===== src/rtl/instruction_loader.sv =====
// instruction_loader
//
// Fills the instruction memory from a length-prefixed, little-endian byte stream while
// holding the core in reset. Stream: N[7:0], N[15:8], then 4*N payload bytes, assembled
// into 32-bit words written at word addresses 0..N-1. Legal lengths are 1..DEPTH; anything
// else faults without writing.
//
// Optional feature (macro LOADER_CHECKSUM_EN): one extra byte follows the payload and must
// equal the XOR of all payload bytes; a mismatch faults after the words are written.
//
// Ports:
//   clk, reset_n         clock, asynchronous active-low reset
//   start                one-cycle load request, honoured only when idle
//   byte_valid/byte_data source byte; transfer when byte_valid && byte_ready
//   byte_ready           loader can take a byte this cycle
//   imem_we/addr/wdata   registered instruction memory write port (word addressed)
//   cpu_hold             holds the core in reset during a load and after a fault
//   done                 one-cycle pulse on a successful load
//   error                sticky fault flag, cleared by the next accepted start
//   words_loaded         words written in the current load
module instruction_loader #(
    parameter int unsigned DEPTH  = 1024,
    parameter int unsigned ADDR_W = 10
) (
    input  logic              clk,
    input  logic              reset_n,
    input  logic              start,
    input  logic              byte_valid,
    input  logic [7:0]        byte_data,
    output logic              byte_ready,
    output logic              imem_we,
    output logic [ADDR_W-1:0] imem_addr,
    output logic [31:0]       imem_wdata,
    output logic              cpu_hold,
    output logic              done,
    output logic              error,
    output logic [ADDR_W:0]   words_loaded
);

    typedef enum logic [2:0] {
        StIdle,
        StLenLo,
        StLenHi,
        StData,
`ifdef LOADER_CHECKSUM_EN
        StChk,
`endif
        StDone,
        StErr
    } state_t;

    state_t              r_state;
    state_t              w_state_next;
    logic [7:0]          r_len_lo;
    logic [ADDR_W:0]     r_len;
    logic [1:0]          r_byte_cnt;
    logic [23:0]         r_word;
    logic                r_we;
    logic [ADDR_W-1:0]   r_addr;
    logic [31:0]         r_wdata;
    logic                r_hold;
    logic                r_error;
    logic [ADDR_W:0]     r_words;
`ifdef LOADER_CHECKSUM_EN
    logic [7:0]          r_xor;
    logic                w_last_byte;
`endif

    logic                w_accept;
    logic [15:0]         w_len_full;
    logic                w_len_legal;
    logic [ADDR_W:0]     w_words_inc;
    logic                w_image_written;

    assign w_accept        = byte_valid && byte_ready;
    assign w_len_full      = {byte_data, r_len_lo};
    assign w_len_legal     = (w_len_full != 16'd0) && (32'(w_len_full) <= DEPTH);
    assign w_words_inc     = r_words + {{ADDR_W{1'b0}}, 1'b1};
    // All N words have been committed to the write port (the last one may still be on it).
    assign w_image_written = (r_words == r_len);

`ifdef LOADER_CHECKSUM_EN
    assign w_last_byte = (r_state == StData) && w_accept && (r_byte_cnt == 2'd3) &&
                         (w_words_inc == r_len);
`endif

    // byte_ready drops for one cycle after the final payload byte while the last write
    // is on the port, so DONE follows that write rather than coinciding with it.
    always_comb begin
        byte_ready = 1'b0;
        unique case (r_state)
            StLenLo, StLenHi: byte_ready = 1'b1;
            StData:           byte_ready = !w_image_written;
`ifdef LOADER_CHECKSUM_EN
            StChk:            byte_ready = 1'b1;
`endif
            default:          byte_ready = 1'b0;
        endcase
    end

    always_comb begin
        w_state_next = r_state;
        unique case (r_state)
            StIdle: begin
                if (start) w_state_next = StLenLo;
            end
            StLenLo: begin
                if (w_accept) w_state_next = StLenHi;
            end
            StLenHi: begin
                if (w_accept) w_state_next = w_len_legal ? StData : StErr;
            end
            StData: begin
`ifdef LOADER_CHECKSUM_EN
                if (w_last_byte) w_state_next = StChk;
`else
                if (w_image_written) w_state_next = StDone;
`endif
            end
`ifdef LOADER_CHECKSUM_EN
            StChk: begin
                if (w_accept) w_state_next = (byte_data == r_xor) ? StDone : StErr;
            end
`endif
            StDone:  w_state_next = StIdle;
            StErr:   w_state_next = StIdle;
            default: w_state_next = StIdle;
        endcase
    end

    always_ff @(posedge clk or negedge reset_n) begin
        if (!reset_n) begin
            r_state    <= StIdle;
            r_len_lo   <= 8'd0;
            r_len      <= '0;
            r_byte_cnt <= 2'd0;
            r_word     <= 24'd0;
            r_we       <= 1'b0;
            r_addr     <= '0;
            r_wdata    <= 32'd0;
            r_hold     <= 1'b0;
            r_error    <= 1'b0;
            r_words    <= '0;
`ifdef LOADER_CHECKSUM_EN
            r_xor      <= 8'd0;
`endif
        end else begin
            r_state <= w_state_next;
            r_we    <= 1'b0;

            if (r_state == StIdle && start) begin
                r_hold     <= 1'b1;
                r_error    <= 1'b0;
                r_words    <= '0;
                r_byte_cnt <= 2'd0;
`ifdef LOADER_CHECKSUM_EN
                r_xor      <= 8'd0;
`endif
            end

            if (r_state == StLenLo && w_accept) r_len_lo <= byte_data;
            // Only meaningful when legal, in which case it fits in ADDR_W+1 bits.
            if (r_state == StLenHi && w_accept) r_len <= w_len_full[ADDR_W:0];

            if (r_state == StData && w_accept) begin
                r_byte_cnt <= r_byte_cnt + 2'd1;
`ifdef LOADER_CHECKSUM_EN
                r_xor      <= r_xor ^ byte_data;
`endif
                case (r_byte_cnt)
                    2'd0: r_word[7:0]   <= byte_data;
                    2'd1: r_word[15:8]  <= byte_data;
                    2'd2: r_word[23:16] <= byte_data;
                    default: begin
                        r_we    <= 1'b1;
                        r_addr  <= r_words[ADDR_W-1:0];
                        r_wdata <= {byte_data, r_word};
                        r_words <= w_words_inc;
                    end
                endcase
            end

            if (w_state_next == StErr && r_state != StErr) r_error <= 1'b1;
            if (w_state_next == StDone) r_hold <= 1'b0;
        end
    end

    assign imem_we      = r_we;
    assign imem_addr    = r_addr;
    assign imem_wdata   = r_wdata;
    assign cpu_hold     = r_hold;
    assign done         = (r_state == StDone);
    assign error        = r_error;
    assign words_loaded = r_words;

endmodule


===== config.mk =====
export PLATFORM = ihp-sg13g2
export DESIGN_NAME = instruction_loader
export DESIGN_NICKNAME = d
export VERILOG_FILES = /design/src/rtl/instruction_loader.sv
export SDC_FILE = /design/constraint.sdc
export NUM_CORES = 1
export LEC_CHECK = 0
export ABC_AREA = 1
export BUFFER_PORTS_ARGS = -buffer_cell sg13g2_buf_2
export CAP_MARGIN = 15
export CORE_MARGIN = 30
export CORE_UTILIZATION = 60
export DETAILED_ROUTE_END_ITERATION = 10
export HOLD_SLACK_MARGIN = 0.02
export PLACE_DENSITY = 0.95
export SYNTH_ARGS = -nofsm -noshare
export SYNTH_HDL_FRONTEND = slang
export SYNTH_SLANG_ARGS = --single-unit

===== constraint.sdc =====
create_clock -name clk -period 3.7 [get_ports clk]
set_clock_uncertainty 0.15 [all_clocks]
set_input_delay 0.37 -clock clk [delete_from_list [all_inputs] [get_ports clk]]
set_output_delay 0.37 -clock clk [all_outputs]
set_load 0.02 [all_outputs]

## Word-level counts from Yosys, hierarchy flattened

Cells that the tools add are included.

- Flip-flop bits (word level): 104
- Bits of input ports: 12
- Output and inout port bits: 58
- Word-level logic and storage cells: 65

- Add/subtract/negate cells: 2
- $lt $le $gt $ge: 1
- Equal/unequal tests: 10
- Muxes and demuxes: 18
- Bitwise operators: 1
- Reduce and logical (&&, ||, !) cells: 20

Operators by type and width:

| operator | number |
|---|---|
| two-way mux 11 bit | 3 |
| <= comparator 16 x 11 -> 1 bit (second input constant) | 1 |
| nonzero test 16 bit | 1 |
| two-way mux 3 bit | 5 |
| one-hot mux 3 bit (4 select lines) | 1 |
| adder 11 x 1 -> 11 bit (second input constant) | 1 |
| equality test 11 bit | 1 |
| equality test 3 bit (second input constant) | 3 |
| AND reduction 2 bit | 4 |
| logical AND 1 bit | 7 |
| equality test 3 x 2 -> 1 bit (second input constant) | 2 |
| two-way mux 1 bit | 6 |
| nonzero test 2 bit | 3 |
| two-way mux 2 bit | 2 |
| equality test 3 x 1 -> 1 bit (second input constant) | 1 |
| zero test 3 bit | 1 |
| inequality test 3 bit (second input constant) | 1 |
| OR reduction 3 bit | 1 |
| adder 2 x 1 -> 2 bit (second input constant) | 1 |
| equality test 2 x 1 -> 1 bit (second input constant) | 1 |
| equality test 2 bit (second input constant) | 1 |
| zero test 2 bit | 1 |
| one-hot mux 1 bit (2 select lines) | 1 |
| OR reduction 2 bit | 1 |
| other kinds (2) | 2 |

## Depth between registers and ports, before layout

Gate-level depths: netlist (run 1).

- Depth in word-level cells: 9
- Depth in mapped cells: 15
- Mapped depth without buffers: 13

## Worst setup path before layout (run 1)

No wires, ideal clock.

- Path type: reg-to-reg
- Start: register r_words[2], in the netlist words_loaded[2]
- End: register r_addr[2], in the netlist imem_addr[2]
- Library setup time: 0.123 ns
- Arrival: 1.234 ns
- Required time: 3.427 ns
- Slack: 2.193 ns
- Stages on the path, launching flop included: 11
- Buffers on the path: 2
- Clock period less this slack: 1.507 ns
- Cell sequence: dfrbpq_1 > xnor2_1 > nand2_1 > nor2_1 > nand3_1 > nand2_2 > nand2_2 > nand4_1 > buf_4 > buf_4 > mux2_1

- Word-level cells in the longest chain between the ends: 6

RTL lines:

| item | RTL line | source |
|---|---|---|
| start, declared | 63 | `logic [ADDR_W:0] r_words;` |
| start signal, assigned | 178 | `r_words <= w_words_inc;` |
| equality test 11 bit | 80 | `assign w_image_written = (r_words == r_len);` |
| zero test 1 bit | 93 | `StData: byte_ready = !w_image_written;` |
| one-hot mux 1 bit (2 select lines) | 91 | `unique case (r_state)` |
| named net byte_ready | 30 | `output logic byte_ready,` |
| logical AND 1 bit | 75 | `assign w_accept = byte_valid && byte_ready;` |
| logical AND 1 bit | 165 | `if (r_state == StData && w_accept) begin` |
| AND reduction 2 bit (no source line) | -- |  |
| end signal, assigned | 176 | `r_addr <= r_words[ADDR_W-1:0];` |
| end, declared | 59 | `logic [ADDR_W-1:0] r_addr;` |

The timed path passes the listed nets, and every way through them passes these cells.
A chain may end at the register's enable or synchronous reset.

## Worst setup path in the final report (run 1)

- Start: register r_words[1], in the netlist words_loaded[1]
- End: register r_wdata[0], in the netlist imem_wdata[0]

- Word-level cells in the longest chain between the ends: 6

RTL lines:

| item | RTL line | source |
|---|---|---|
| equality test 11 bit | 80 |  |
| zero test 1 bit | 93 |  |
| one-hot mux 1 bit (2 select lines) | 91 |  |
| logical AND 1 bit | 75 |  |
| logical AND 1 bit | 165 |  |
| AND reduction 2 bit (no source line) | -- |  |
| end signal, assigned | 177 | `r_wdata <= {byte_data, r_word};` |
| end, declared | 60 | `logic [31:0] r_wdata;` |

No other way between the ends.

==> results of run 1 <==
-- metrics by stage --
step,setup slack (ns),instances
floorplan,2.19,387
global placement,1.68,477
detailed placement,1.54,477
CTS,1.52,502
global route,1.32,502
finish,1.52,502
-- cell type report --
cell class                 count  area, um^2  area share, %
inverter                      34         192           2.14
multi-input combinational    235        2400           26.6
clock inverter                 8        43.5          0.484
clock buffer                  17         392           4.35
sequential                   104        5090           56.6
timing repair buffer         104         880           9.78
-- registers in the layout (all words and copies together), names as in the netlist --
signal and count:
imem_addr 10, r_byte_cnt 2, words_loaded 11, r_word 24
imem_we 1, r_len 11, cpu_hold 1, error 1
r_len_lo 8, imem_wdata 32, r_state 3
-- synthesized netlist by cell type (4+ instances only) --
master	n
nand2_2	5
nand2_1	66
inv_1	32
mux2_1	34
nor2_1	19
o21ai_1	51
nor2b_1	4
nand3_1	5
dfrbpq_1	104
xnor2_1	8
nor4_1	4
buf_4	6
a21oi_1	16
nor3_1	6
-- power groups by stage --
stage / Sequential [mW] / Combinational [mW] / Clock (mW)
floorplan: 1.90 / 0.230 / 0
finish: 1.91 / 0.344 / 0.596
global route: 1.92 / 0.384 / 0.643
global placement: 1.92 / 0.315 / 0
detailed placement: 1.93 / 0.337 / 0
CTS: 1.91 / 0.343 / 0.606
-- worst paths after layout --
kind                                      startpoint                   endpoint  cells past startpoint
max                        words_loaded[1]$_DFF_PN0_  imem_wdata[0]$_DFFE_PN0P_                     13
min                                          reset_n   imem_addr[0]$_DFFE_PN0P_                      1
max reg2reg                words_loaded[1]$_DFF_PN0_  imem_wdata[0]$_DFFE_PN0P_                     13
min reg2reg                   r_word[12]$_DFFE_PN0P_     r_word[12]$_DFFE_PN0P_                      2
max in group asynchronous                    reset_n  imem_wdata[6]$_DFFE_PN0P_                      5
min in group clk              r_word[12]$_DFFE_PN0P_     r_word[12]$_DFFE_PN0P_                      2
-- worst max-delay path: stages, from the launching register on --
cell	delay (ns)
dfrbpq_1	0.24
inv_4	0.05
nor2_1	0.06
nor2_1	0.05
nand2_1	0.04
nor2_1	0.04
nand3_1	0.06
nand2_2	0.08
nand2_2	0.05
nand4_1	0.46
buf_1	0.25
buf_1	0.19
buf_1	0.18
mux2_1	0.17
-- per-layer routing --
| metal | vias up | part of all wire (%) |
|---|---|---|
| Metal5 | - | 0 |
| Metal4 | 0 | 4.1 |
| Metal2 | 1446 | 51 |
| Metal1 | 1586 | - |
| Metal3 | 84 | 44 |
-- cell families (layout without fill, tap and decap cells) --
family                 count (synthesis)  in the layout  share of synthesized area, %
AO/OA/AOI/OAI                         70             70                          8.21
XOR/XNOR                               9              9                          1.66
buffers and inverters                 48            163                          4.77
flip-flops                           104            104                          64.8
multiplexers                          34             34                          7.84
AND/OR/NAND/NOR                      122            122                          12.8
==> reports/qor.csv, run 1 <==
stage,metric,value,unit
clocking,total CTS buffers,17,
cells_and_area,count of nets after finishing,508,
timing,Slew Limit Headroom,77.2,%
timing,Final Hold Violating Endpoints,0,
setup_path,Critical Path RT,3.77,ns
logic_synthesis,Synth warnings,1,
global_routing,via count of the first global-routing pass,3155,
global_routing,Metal4 Usage GRT,0.289,%
logic_synthesis,post-synth net total,399,
pwr,relative contribution of the clock network to total power,20.9,%
pwr,Switch Pwr,0.558,mW
cells_and_area,layout cell share with drive strength beyond 1,19.5,%
placed_design,last weighted congestion value of the routability-driven placer,0.526,
cells_and_area,finished layout cell area,9000,um^2
setup_path,Worst Setup End Kind,flop,
cells_and_area,antenna fix cells,0,
die,width of the chip,175,um
route,Detailed Routing Iterations Pass 1,4,
clocking,clock tree from TritonCTS,built,
timing,measured slew at the worst slew-check pin,0.572,ns
timing,post-layout minimum cycle time,2.18,ns
timing,"Slew Viols, Final",0,
global_routing,Total GRT Usage,6.59,%
route,final antenna-violating net count,0,
clocking,clock tree root driver cell,buf_4,
route,via total after detailed routing,3116,
route,routed wirelength normalized by instance count,29.4,um
setup_path,path type of the worst setup path,reg2reg,
timing,pins over their fanout limit,1,
logic_synthesis,distinct cell type count of the synthesized netlist,27,
timing,setup repair after global routing missed its margin,false,
pwr,total power draw,2.85,mW
run_status,outcome,"finished, violations left",
pwr,worst vdd ir,3280,uV
pwr,static power due to leakage,309,nW
die,initial standard-cell utilization of the core,60.7,%
clocking,buffer depth of the longest clock path,2,
setup_path,Crit path arrival time,2.25,ns
pwr,combinational group share of total power,12.1,%
route,via-per-instance ratio,6.21,
global_routing,Metal2 usage,16.2,%
setup_path,crit start category,flop,
logic_synthesis,share of the synthesized area in the top cell type,64.8,%
global_routing,GRT Max-Usage Layer,Metal2,
cells_and_area,layout overhead on the synthesized area,14.4,%
logic_synthesis,cell taking the most area after synthesis,dfrbpq_1,
clocking,post-CTS clock slew at the launch and capture registers of the worst setup and hold paths,0.04,ns
die,number of core rows,30,
run,max-cap check violation count,0,
logic_synthesis,"Avg Cell Area, Syn",20.3,um^2
clocking,post_cts resized,0,
clocking,H-tree depth reported by CTS,4,
logic_synthesis,synthesized flop and latch total,104,
cells_and_area,final core utilization,69.5,%
timing,worst hold margin,0.0678,ns
route,number of remaining DRC errors,0,
die,num tapcells,0,
pwr,power per unit of standard cell area,317,nW/um^2
route,final routed wirelength across all metal layers,14700,um
logic_synthesis,post-synth design cell area,7870,um^2
route,Detailed Route Iter0 Violations,164,
placed_design,number of I/O port buffers,69,
placed_design,post-DP HPWL,11800,um
logic_synthesis,synthesized instance count,387,
pwr,power share of the sequential group,67.0,%
die,die footprint,30500,um^2
global_routing,largest net degree at the start of global routing,17,
clocking,clock sink total,104,
global_routing,grt Metal3 use,10.5,%
cells_and_area,"most common cell after layout, fill and taps aside",dfrbpq_1,
logic_synthesis,primary flip-flop cell chosen by synthesis mapping,dfrbpq_1,
die,Die Y,175,um
clocking,number of hold-repair buffers added at the cts stage,0,
global_routing,initial antenna violation count,0,
cells_and_area,final-layout fill cell count,555,
hold_path,type of the worst min-delay path,in2async,
route,Routed Metal3 length,6560,um
timing,post-route fraction of the period consumed by the critical path,59.1,%
die,placeable core area,13000,um^2
timing,setup total negative slack,0,ns
timing,maximum achievable frequency,0.458,GHz
route,Metal4 wire length,609,um
route,Metal2 Wirelength,7580,um
global_routing,wire length of the first global-routing pass,22600,um
setup_path,Register-to-Register Setup Slack,1.52,ns
cells_and_area,"commonest non-fill, non-tap cells in the layout","dfrbpq_1 (104), buf_2 (69), nand2_1 (66), o21ai_1 (51), inv_1 (40)",
placed_design,Placed Instance Area,8560,um^2
pwr,Switching Fraction,19.6,%
logic_synthesis,top area cells in the synthesized netlist,"dfrbpq_1 (65%), mux2_1 (7.8%), nand2_1 (6.1%), o21ai_1 (5.9%), inv_1 (2.2%)",
global_routing,final global-route overflow total,0,
timing,setup violators final,0,
pwr,cell-internal power,2.29,mW
run_status,violations in the final reports,max-fanout violations,
setup_path,crit-path max FO,8,
clocking,later-pin clock latency in the skew report,0.34,ns
logic_synthesis,share of the yosys chip area belonging to registers,64.8,%
die,I/O pin count,70,
clocking,number of buffers inserted by post-CTS setup repair,0,
Note: power is estimated with default switching activity, not from simulation.
==> run 2: changes to the inputs <==
Settings changed: CORE_UTILIZATION 60 to 50, PLACE_DENSITY 0.95 to 0.86.
Clock period 3.7 ns to 1.9 ns, I/O delays scaled along.
==> reports/qor.csv, run 2 (synthesis gave the netlist of run 1 again) <==
stage,metric,value,unit,change
global_routing,wire length of the first global-routing pass,22800,um,+0.96%
timing,Slew Limit Headroom,90.8,%,+14 points
setup_path,Worst Setup End Kind,flop,,
clocking,number of buffers inserted by post-CTS setup repair,0,,unchanged
placed_design,Placed Instance Area,8620,um^2,+0.66%
route,final routed wirelength across all metal layers,15000,um,+1.6%
route,Detailed Routing Iterations Pass 1,4,,unchanged
pwr,worst vdd ir,10100,uV,+210%
run_status,outcome,"finished, violations left",,
clocking,H-tree depth reported by CTS,4,,unchanged
clocking,clock tree root driver cell,buf_4,,
placed_design,DP Cell Count,484,,+1.5%
run,max-cap check violation count,0,,unchanged
setup_path,Critical Path RT,1.96,ns,-1.81 ns
timing,Final Hold Violating Endpoints,0,,unchanged
timing,setup violators final,0,,unchanged
timing,setup total negative slack,0,ns,unchanged
setup_path,crit-path max FO,8,,unchanged
timing,post-layout minimum cycle time,1.70,ns,-0.481 ns
setup_path,Crit path arrival time,1.77,ns,-0.48 ns
global_routing,via count of the first global-routing pass,3232,,+2.4%
route,routed wirelength normalized by instance count,29.0,um,-1.1%
setup_path,crit start category,flop,,
pwr,power per unit of standard cell area,606,nW/um^2,+91%
hold_path,type of the worst min-delay path,in2reg,,
clocking,later-pin clock latency in the skew report,0.35,ns,about the same
timing,measured slew at the worst slew-check pin,0.231,ns,-0.341 ns
cells_and_area,"most common cell after layout, fill and taps aside",dfrbpq_1,,
setup_path,worst setup path end,imem_addr[5]$_DFFE_PN0P_,,
route,number of remaining DRC errors,0,,unchanged
placed_design,number of I/O port buffers,69,,unchanged
cells_and_area,count of non-filler cells in the finished layout,516,,+2.8%
global_routing,Total GRT Usage,6.04,%,-0.55 points
setup_path,worst setup path startpoint,words_loaded[2]$_DFF_PN0_,,
die,Die Y,185,um,+6.3%
cells_and_area,layout overhead on the synthesized area,16.6,%,
timing,post-route fraction of the period consumed by the critical path,89.7,%,+31 points
clocking,post-CTS clock slew at the launch and capture registers of the worst setup and hold paths,0.04,ns,about the same
route,final antenna-violating net count,0,,unchanged
die,I/O pin count,70,,unchanged
timing,pins over their fanout limit,1,,unchanged
placed_design,last weighted congestion value of the routability-driven placer,0.505,,-4.1%
die,width of the chip,185,um,+6.3%
setup_path,Register-to-Register Setup Slack,0.20,ns,-1.32 ns
setup_path,endpoint of the most critical register-to-register path,imem_addr[5]$_DFFE_PN0P_,,
route,via total after detailed routing,3067,,-1.6%
route,Detailed Route Iter0 Violations,138,,-16%
timing,worst hold margin,0.0602,ns,-0.00753 ns
pwr,static power due to leakage,461,nW,+49%
timing,maximum achievable frequency,0.587,GHz,+28%
global_routing,largest net degree at the start of global routing,17,,unchanged
clocking,clock sink total,104,,unchanged
clocking,buffer depth of the longest clock path,2,,unchanged
cells_and_area,"commonest non-fill, non-tap cells in the layout","dfrbpq_1 (104), buf_2 (73), nand2_1 (66), o21ai_1 (51), inv_1 (40)",,
die,num tapcells,0,,unchanged
global_routing,initial antenna violation count,0,,unchanged
run_status,violations in the final reports,max-fanout violations,,
cells_and_area,final-layout fill cell count,772,,+39%
setup_path,source of the worst register-to-register timing path,words_loaded[2]$_DFF_PN0_,,
die,die footprint,34400,um^2,+13%
global_routing,final global-route overflow total,0,,unchanged
die,initial standard-cell utilization of the core,50.5,%,-10 points
die,number of core rows,33,,+10%
die,placeable core area,15600,um^2,+20%
timing,"Slew Viols, Final",0,,unchanged
cells_and_area,final core utilization,58.9,%,-11 points
cells_and_area,antenna fix cells,0,,unchanged
clocking,total CTS buffers,17,,unchanged
setup_path,path type of the worst setup path,reg2reg,,
cells_and_area,layout cell share with drive strength beyond 1,19.8,%,+0.25 points
cells_and_area,finished layout cell area,9170,um^2,+1.9%
cells_and_area,number of flip-flops under the largest register name,32,,unchanged
setup_path,worst reg-to-reg path cell count,12,,-1
route,via-per-instance ratio,5.94,,-4.2%
timing,setup repair after global routing missed its margin,false,,
clocking,clock tree from TritonCTS,built,,
placed_design,post-DP HPWL,11700,um,-0.83%
cells_and_area,count of nets after finishing,522,,+2.8%
## run 2: cell types whose count changed in the layout (fill, tap and decap cells not counted), sizes merged
cell	delta
dlygate4sd3	+7
buf	+7
## run 2: power breakdown
part           internal (mW)  switching, mW  total (mW)
registers               3.54          0.184        3.72
clock network          0.649          0.516        1.16
logic                  0.285          0.385       0.670
total                   4.47           1.09        5.56
## run 2: worst min path at each step
| stage | from | endpoint | slack (ns) | cells after the start |
|---|---|---|---|---|
| floorplan | r_word[14]$_DFFE_PN0P_ | r_word[14]$_DFFE_PN0P_ | 0.12 | 2 |
| detailed placement | imem_wdata[27]$_DFFE_PN0P_ | imem_wdata[27]$_DFFE_PN0P_ | 0.13 | 2 |
| global route | byte_data[2] | r_word[2]$_DFFE_PN0P_ | 0.03 | 3 |
| global placement | r_word[14]$_DFFE_PN0P_ | r_word[14]$_DFFE_PN0P_ | 0.13 | 2 |
| CTS | byte_data[2] | r_word[2]$_DFFE_PN0P_ | 0.04 | 3 |
| finish | byte_data[2] | r_word[2]$_DFFE_PN0P_ | 0.06 | 3 |
## run 2: layout make-up
| type | count | area, um^2 | area share [%] |
|---|---|---|---|
| Sequential cell | 104 | 5090 | 55.5 |
| Multi-Input combinational cell | 235 | 2400 | 26.1 |
| Timing Repair Buffer | 118 | 1050 | 11.5 |
| Clock buffer | 17 | 392 | 4.27 |
| Inverter | 34 | 192 | 2.10 |
| Clock inverter | 8 | 43.5 | 0.475 |
## run 2: worst max-delay path, stage by stage, from the launching register on
cell      delay (ns)
dfrbpq_1        0.26
xnor2_1         0.13
nand2_1         0.06
nor2_1          0.06
nand3_1         0.14
nand2_2         0.09
nand2_2         0.06
nand4_1         0.07
buf_2           0.10
buf_1           0.17
buf_2           0.17
nand2_1         0.07
o21ai_1         0.05
## run 2: layer usage
metal   wire length [um]  vias to the layer above  global-route usage [%]
Metal5                 0                        -                       0
Metal3              6330                       53                    9.14
Metal1                 -                     1622                       -
Metal2              8300                     1392                    15.7
Metal4               362                        0                  0.0130
## run 2: metrics by stage
step / power, mW / setup slack (ns)
floorplan: 4.15 / 0.393
global placement: 4.36 / 0.294
detailed placement: 4.41 / 0.171
CTS: 5.58 / 0.137
global route: 5.76 / 0.0127
finish: 5.56 / 0.196
## run 2: timing repair
item / 4_1_cts / 5_1_grt
endpoints found under the setup margin: 0 / 2
hold buffers: 7 / 0
endpoints found under the hold margin: 27 / 0
gates resized for setup: 0 / 1
==> run 3: changes to the inputs <==
Settings changed: ABC_AREA 1 to unset, CORE_UTILIZATION 50 to 51, PLACE_DENSITY 0.86 to 0.87.
==> reports/qor.csv, run 3 <==
stage,metric,value,unit,change
timing,setup violators final,0,,unchanged
route,routed wirelength normalized by instance count,32.5,um,+12%
logic_synthesis,share of the yosys chip area belonging to registers,61.9,%,-2.8 points
setup_path,Critical Path RT,1.97,ns,about the same
clocking,clock sink total,104,,unchanged
timing,pins over their fanout limit,1,,unchanged
setup_path,source of the worst register-to-register timing path,words_loaded[5]$_DFF_PN0_,,
cells_and_area,antenna fix cells,0,,unchanged
die,width of the chip,187,um,+0.84%
timing,setup repair after global routing missed its margin,false,,
timing,"Slew Viols, Final",0,,unchanged
logic_synthesis,cell taking the most area after synthesis,dfrbpq_1,,
timing,post-layout minimum cycle time,1.75,ns,+0.0457 ns
clocking,clock tree from TritonCTS,built,,
route,Routed Metal3 length,6080,um,-3.9%
pwr,power per unit of standard cell area,619,nW/um^2,+2.1%
route,final antenna-violating net count,0,,unchanged
hold_path,launch instance of the worst min-delay path,error$_DFFE_PN0P_,,
global_routing,initial antenna violation count,0,,unchanged
logic_synthesis,Synth warnings,1,,unchanged
clocking,H-tree depth reported by CTS,4,,unchanged
route,Metal2 Wirelength,8420,um,+1.5%
placed_design,post-DP HPWL,11100,um,-5.2%
die,number of core rows,33,,unchanged
logic_synthesis,synthesized instance count,323,,-17%
route,via-per-instance ratio,6.23,,+4.8%
logic_synthesis,top area cells in the synthesized netlist,"dfrbpq_1 (62%), mux2_1 (21%), buf_16 (2.2%), xor2_1 (2.1%), nor2_1 (1.6%)",,
global_routing,Total GRT Usage,5.76,%,-0.27 points
hold_path,type of the worst min-delay path,reg2reg,,
cells_and_area,layout cell share with drive strength beyond 1,23.7,%,+3.9 points
route,Metal4 wire length,188,um,-48%
cells_and_area,final-layout fill cell count,759,,-1.7%
logic_synthesis,distinct cell type count of the synthesized netlist,33,,+22%
placed_design,worst-case setup slack after placement,0.167,ns,-0.00370 ns
hold_path,number of cells on the worst hold path,2,,-1
route,DR top layer,Metal4,,
cells_and_area,count of nets after finishing,458,,-12%
pwr,static power due to leakage,461,nW,+0.15%
setup_path,path type of the worst setup path,reg2reg,,
setup_path,worst reg-to-reg path cell count,6,,-6
setup_path,worst setup path startpoint,words_loaded[5]$_DFF_PN0_,,
timing,minimum setup slack in the final design,0.150,ns,-0.0457 ns
timing,Final Hold Violating Endpoints,0,,unchanged
route,number of remaining DRC errors,0,,unchanged
clocking,post-CTS clock slew at the launch and capture registers of the worst setup and hold paths,0.04,ns,about the same
route,Detailed Routing Iterations Pass 1,4,,unchanged
setup_path,Crit path arrival time,1.82,ns,+0.05 ns
global_routing,wire length of the first global-routing pass,22000,um,-3.7%
route,Detailed Route Iter0 Violations,128,,-7.2%
placed_design,DP Cell Count,415,,-14%
clocking,later-pin clock latency in the skew report,0.35,ns,about the same
global_routing,final global-route overflow total,0,,unchanged
hold_path,worst hold endpoint,error$_DFFE_PN0P_,,
setup_path,endpoint of the most critical register-to-register path,r_word[6]$_DFFE_PN0P_,,
cells_and_area,count of non-filler cells in the finished layout,452,,-12%
cells_and_area,"most common cell after layout, fill and taps aside",dfrbpq_1,,
cells_and_area,number of flip-flops under the largest register name,32,,unchanged
clocking,buffer depth of the longest clock path,2,,unchanged
cells_and_area,area occupied by multi-input gates,2790,um^2,+16%
timing,measured slew at the worst slew-check pin,0.511,ns,+0.280 ns
logic_synthesis,"Avg Cell Area, Syn",25.5,um^2,+25%
die,I/O pin count,70,,unchanged
logic_synthesis,primary flip-flop cell chosen by synthesis mapping,dfrbpq_1,,
die,die footprint,35000,um^2,+1.7%
cells_and_area,layout overhead on the synthesized area,15.8,%,
timing,worst hold margin,0.135,ns,+0.0747 ns
timing,setup total negative slack,0,ns,unchanged
run_status,violations in the final reports,max-fanout violations,,
pwr,worst vdd ir,5970,uV,-41%
cells_and_area,Storage cell area,5100,um^2,+0.14%
logic_synthesis,post-synth design cell area,8220,um^2,+4.5%
placed_design,number of I/O port buffers,69,,unchanged
die,initial standard-cell utilization of the core,52.0,%,+1.5 points
logic_synthesis,synthesized flop and latch total,104,,unchanged
route,final routed wirelength across all metal layers,14700,um,-2.0%
cells_and_area,"commonest non-fill, non-tap cells in the layout","dfrbpq_1 (100), mux2_1 (95), buf_2 (71), buf_1 (31), buf_8 (20)",,
setup_path,Register-to-Register Setup Slack,0.15,ns,-0.05 ns
global_routing,via count of the first global-routing pass,3041,,-5.9%
run_status,outcome,"finished, violations left",,
logic_synthesis,share of the synthesized area in the top cell type,61.9,%,-2.8 points
timing,maximum achievable frequency,0.571,GHz,-2.6%
run,max-cap check violation count,0,,unchanged
logic_synthesis,leading cell type by number of instances after synthesis,dfrbpq_1,,
setup_path,crit start category,flop,,
pwr,total power draw,5.89,mW,+6.1%
setup_path,crit-path max FO,8,,unchanged
die,num tapcells,0,,unchanged
setup_path,Worst Setup End Kind,flop,,
die,Die Y,187,um,+0.84%
timing,post-route fraction of the period consumed by the critical path,92.1,%,+2.4 points
timing,Slew Limit Headroom,79.6,%,-11 points
global_routing,largest net degree at the start of global routing,17,,unchanged
logic_synthesis,post-synth net total,335,,-16%
clocking,clock tree root driver cell,buf_4,,
logic_synthesis,top cells by instance count after synthesis,"dfrbpq_1 (104), mux2_1 (95), nor2_1 (18), xor2_1 (12), inv_1 (11)",,
clocking,total CTS buffers,17,,unchanged
die,placeable core area,15800,um^2,+1.5%
route,via total after detailed routing,2816,,-8.2%
placed_design,last weighted congestion value of the routability-driven placer,0.513,,+1.7%
[run 3: layout make-up]
class / count / area share (%)
Sequential cell: 104 / 53.6
Multi-Input combinational cell: 195 / 29.3
Timing Repair Buffer: 117 / 12.0
Clock buffer: 17 / 4.11
Inverter: 11 / 0.628
Clock inverter: 8 / 0.457
[run 3: worst max path at each step]
stage                                       to  cells after the start  slack [ns]
floorplan                r_word[0]$_DFFE_PN0P_                      6        0.42
global placement      imem_addr[8]$_DFFE_PN0P_                      6        0.25
detailed placement  imem_wdata[20]$_DFFE_PN0P_                      6        0.17
CTS                                 byte_ready                      7      0.0004
global route             r_word[6]$_DFFE_PN0P_                      6        0.05
finish                   r_word[6]$_DFFE_PN0P_                      6        0.15
[run 3: where the power goes]
group	total (mW)	switching, mW	internal, mW
Clock	1.16	0.515	0.649
Sequential	3.88	0.234	3.65
Combinational	0.847	0.382	0.465
Total	5.89	1.13	4.76
[run 3: logic make-up (layout without fill, tap and decap cells)]
group / Yosys count / in the layout / synth area share, %
AOI/OAI and AO/OA: 13 / 13 / 1.57
xor gates and xnor gates: 12 / 12 / 2.12
DFF: 104 / 104 / 61.9
and+or+nand+nor: 75 / 75 / 8.89
muxes: 95 / 95 / 21.0
buffers and inverters: 24 / 153 / 4.52
[run 3: metrics by stage]
stage	cell area [um^2]	utilization, %
2_1_floorplan	8220	-
3_3_place_gp	8870	56.1
3_5_place_dp	8870	56.1
4_1_cts	9500	60.1
5_1_grt	9530	60.3
6_report	9530	60.3
[run 3: critical path: stages (launching register included)]
cell,delay (ns)
dfrbpq_1,0.26
xor2_1,0.16
nor3_2,0.07
and3_2,0.13
buf_1,0.15
nor4_2,0.45
mux2_1,0.26
[run 3: layer usage]
| metal | global-route usage, % | up-vias |
|---|---|---|
| Metal1 | - | 1467 |
| Metal3 | 8.55 | 37 |
| Metal4 | 0 | 0 |
| Metal2 | 15.3 | 1312 |
| Metal5 | 0 | - |
[run 3: timing repair]
item                                    4_1_cts  5_1_grt
gates resized for setup                       2        6
hold endpoints to repair                     48        0
hold buffers                                 11        0
endpoints found under the setup margin        1        1
pin swaps                                     1        1
setup buffers                                 1        1
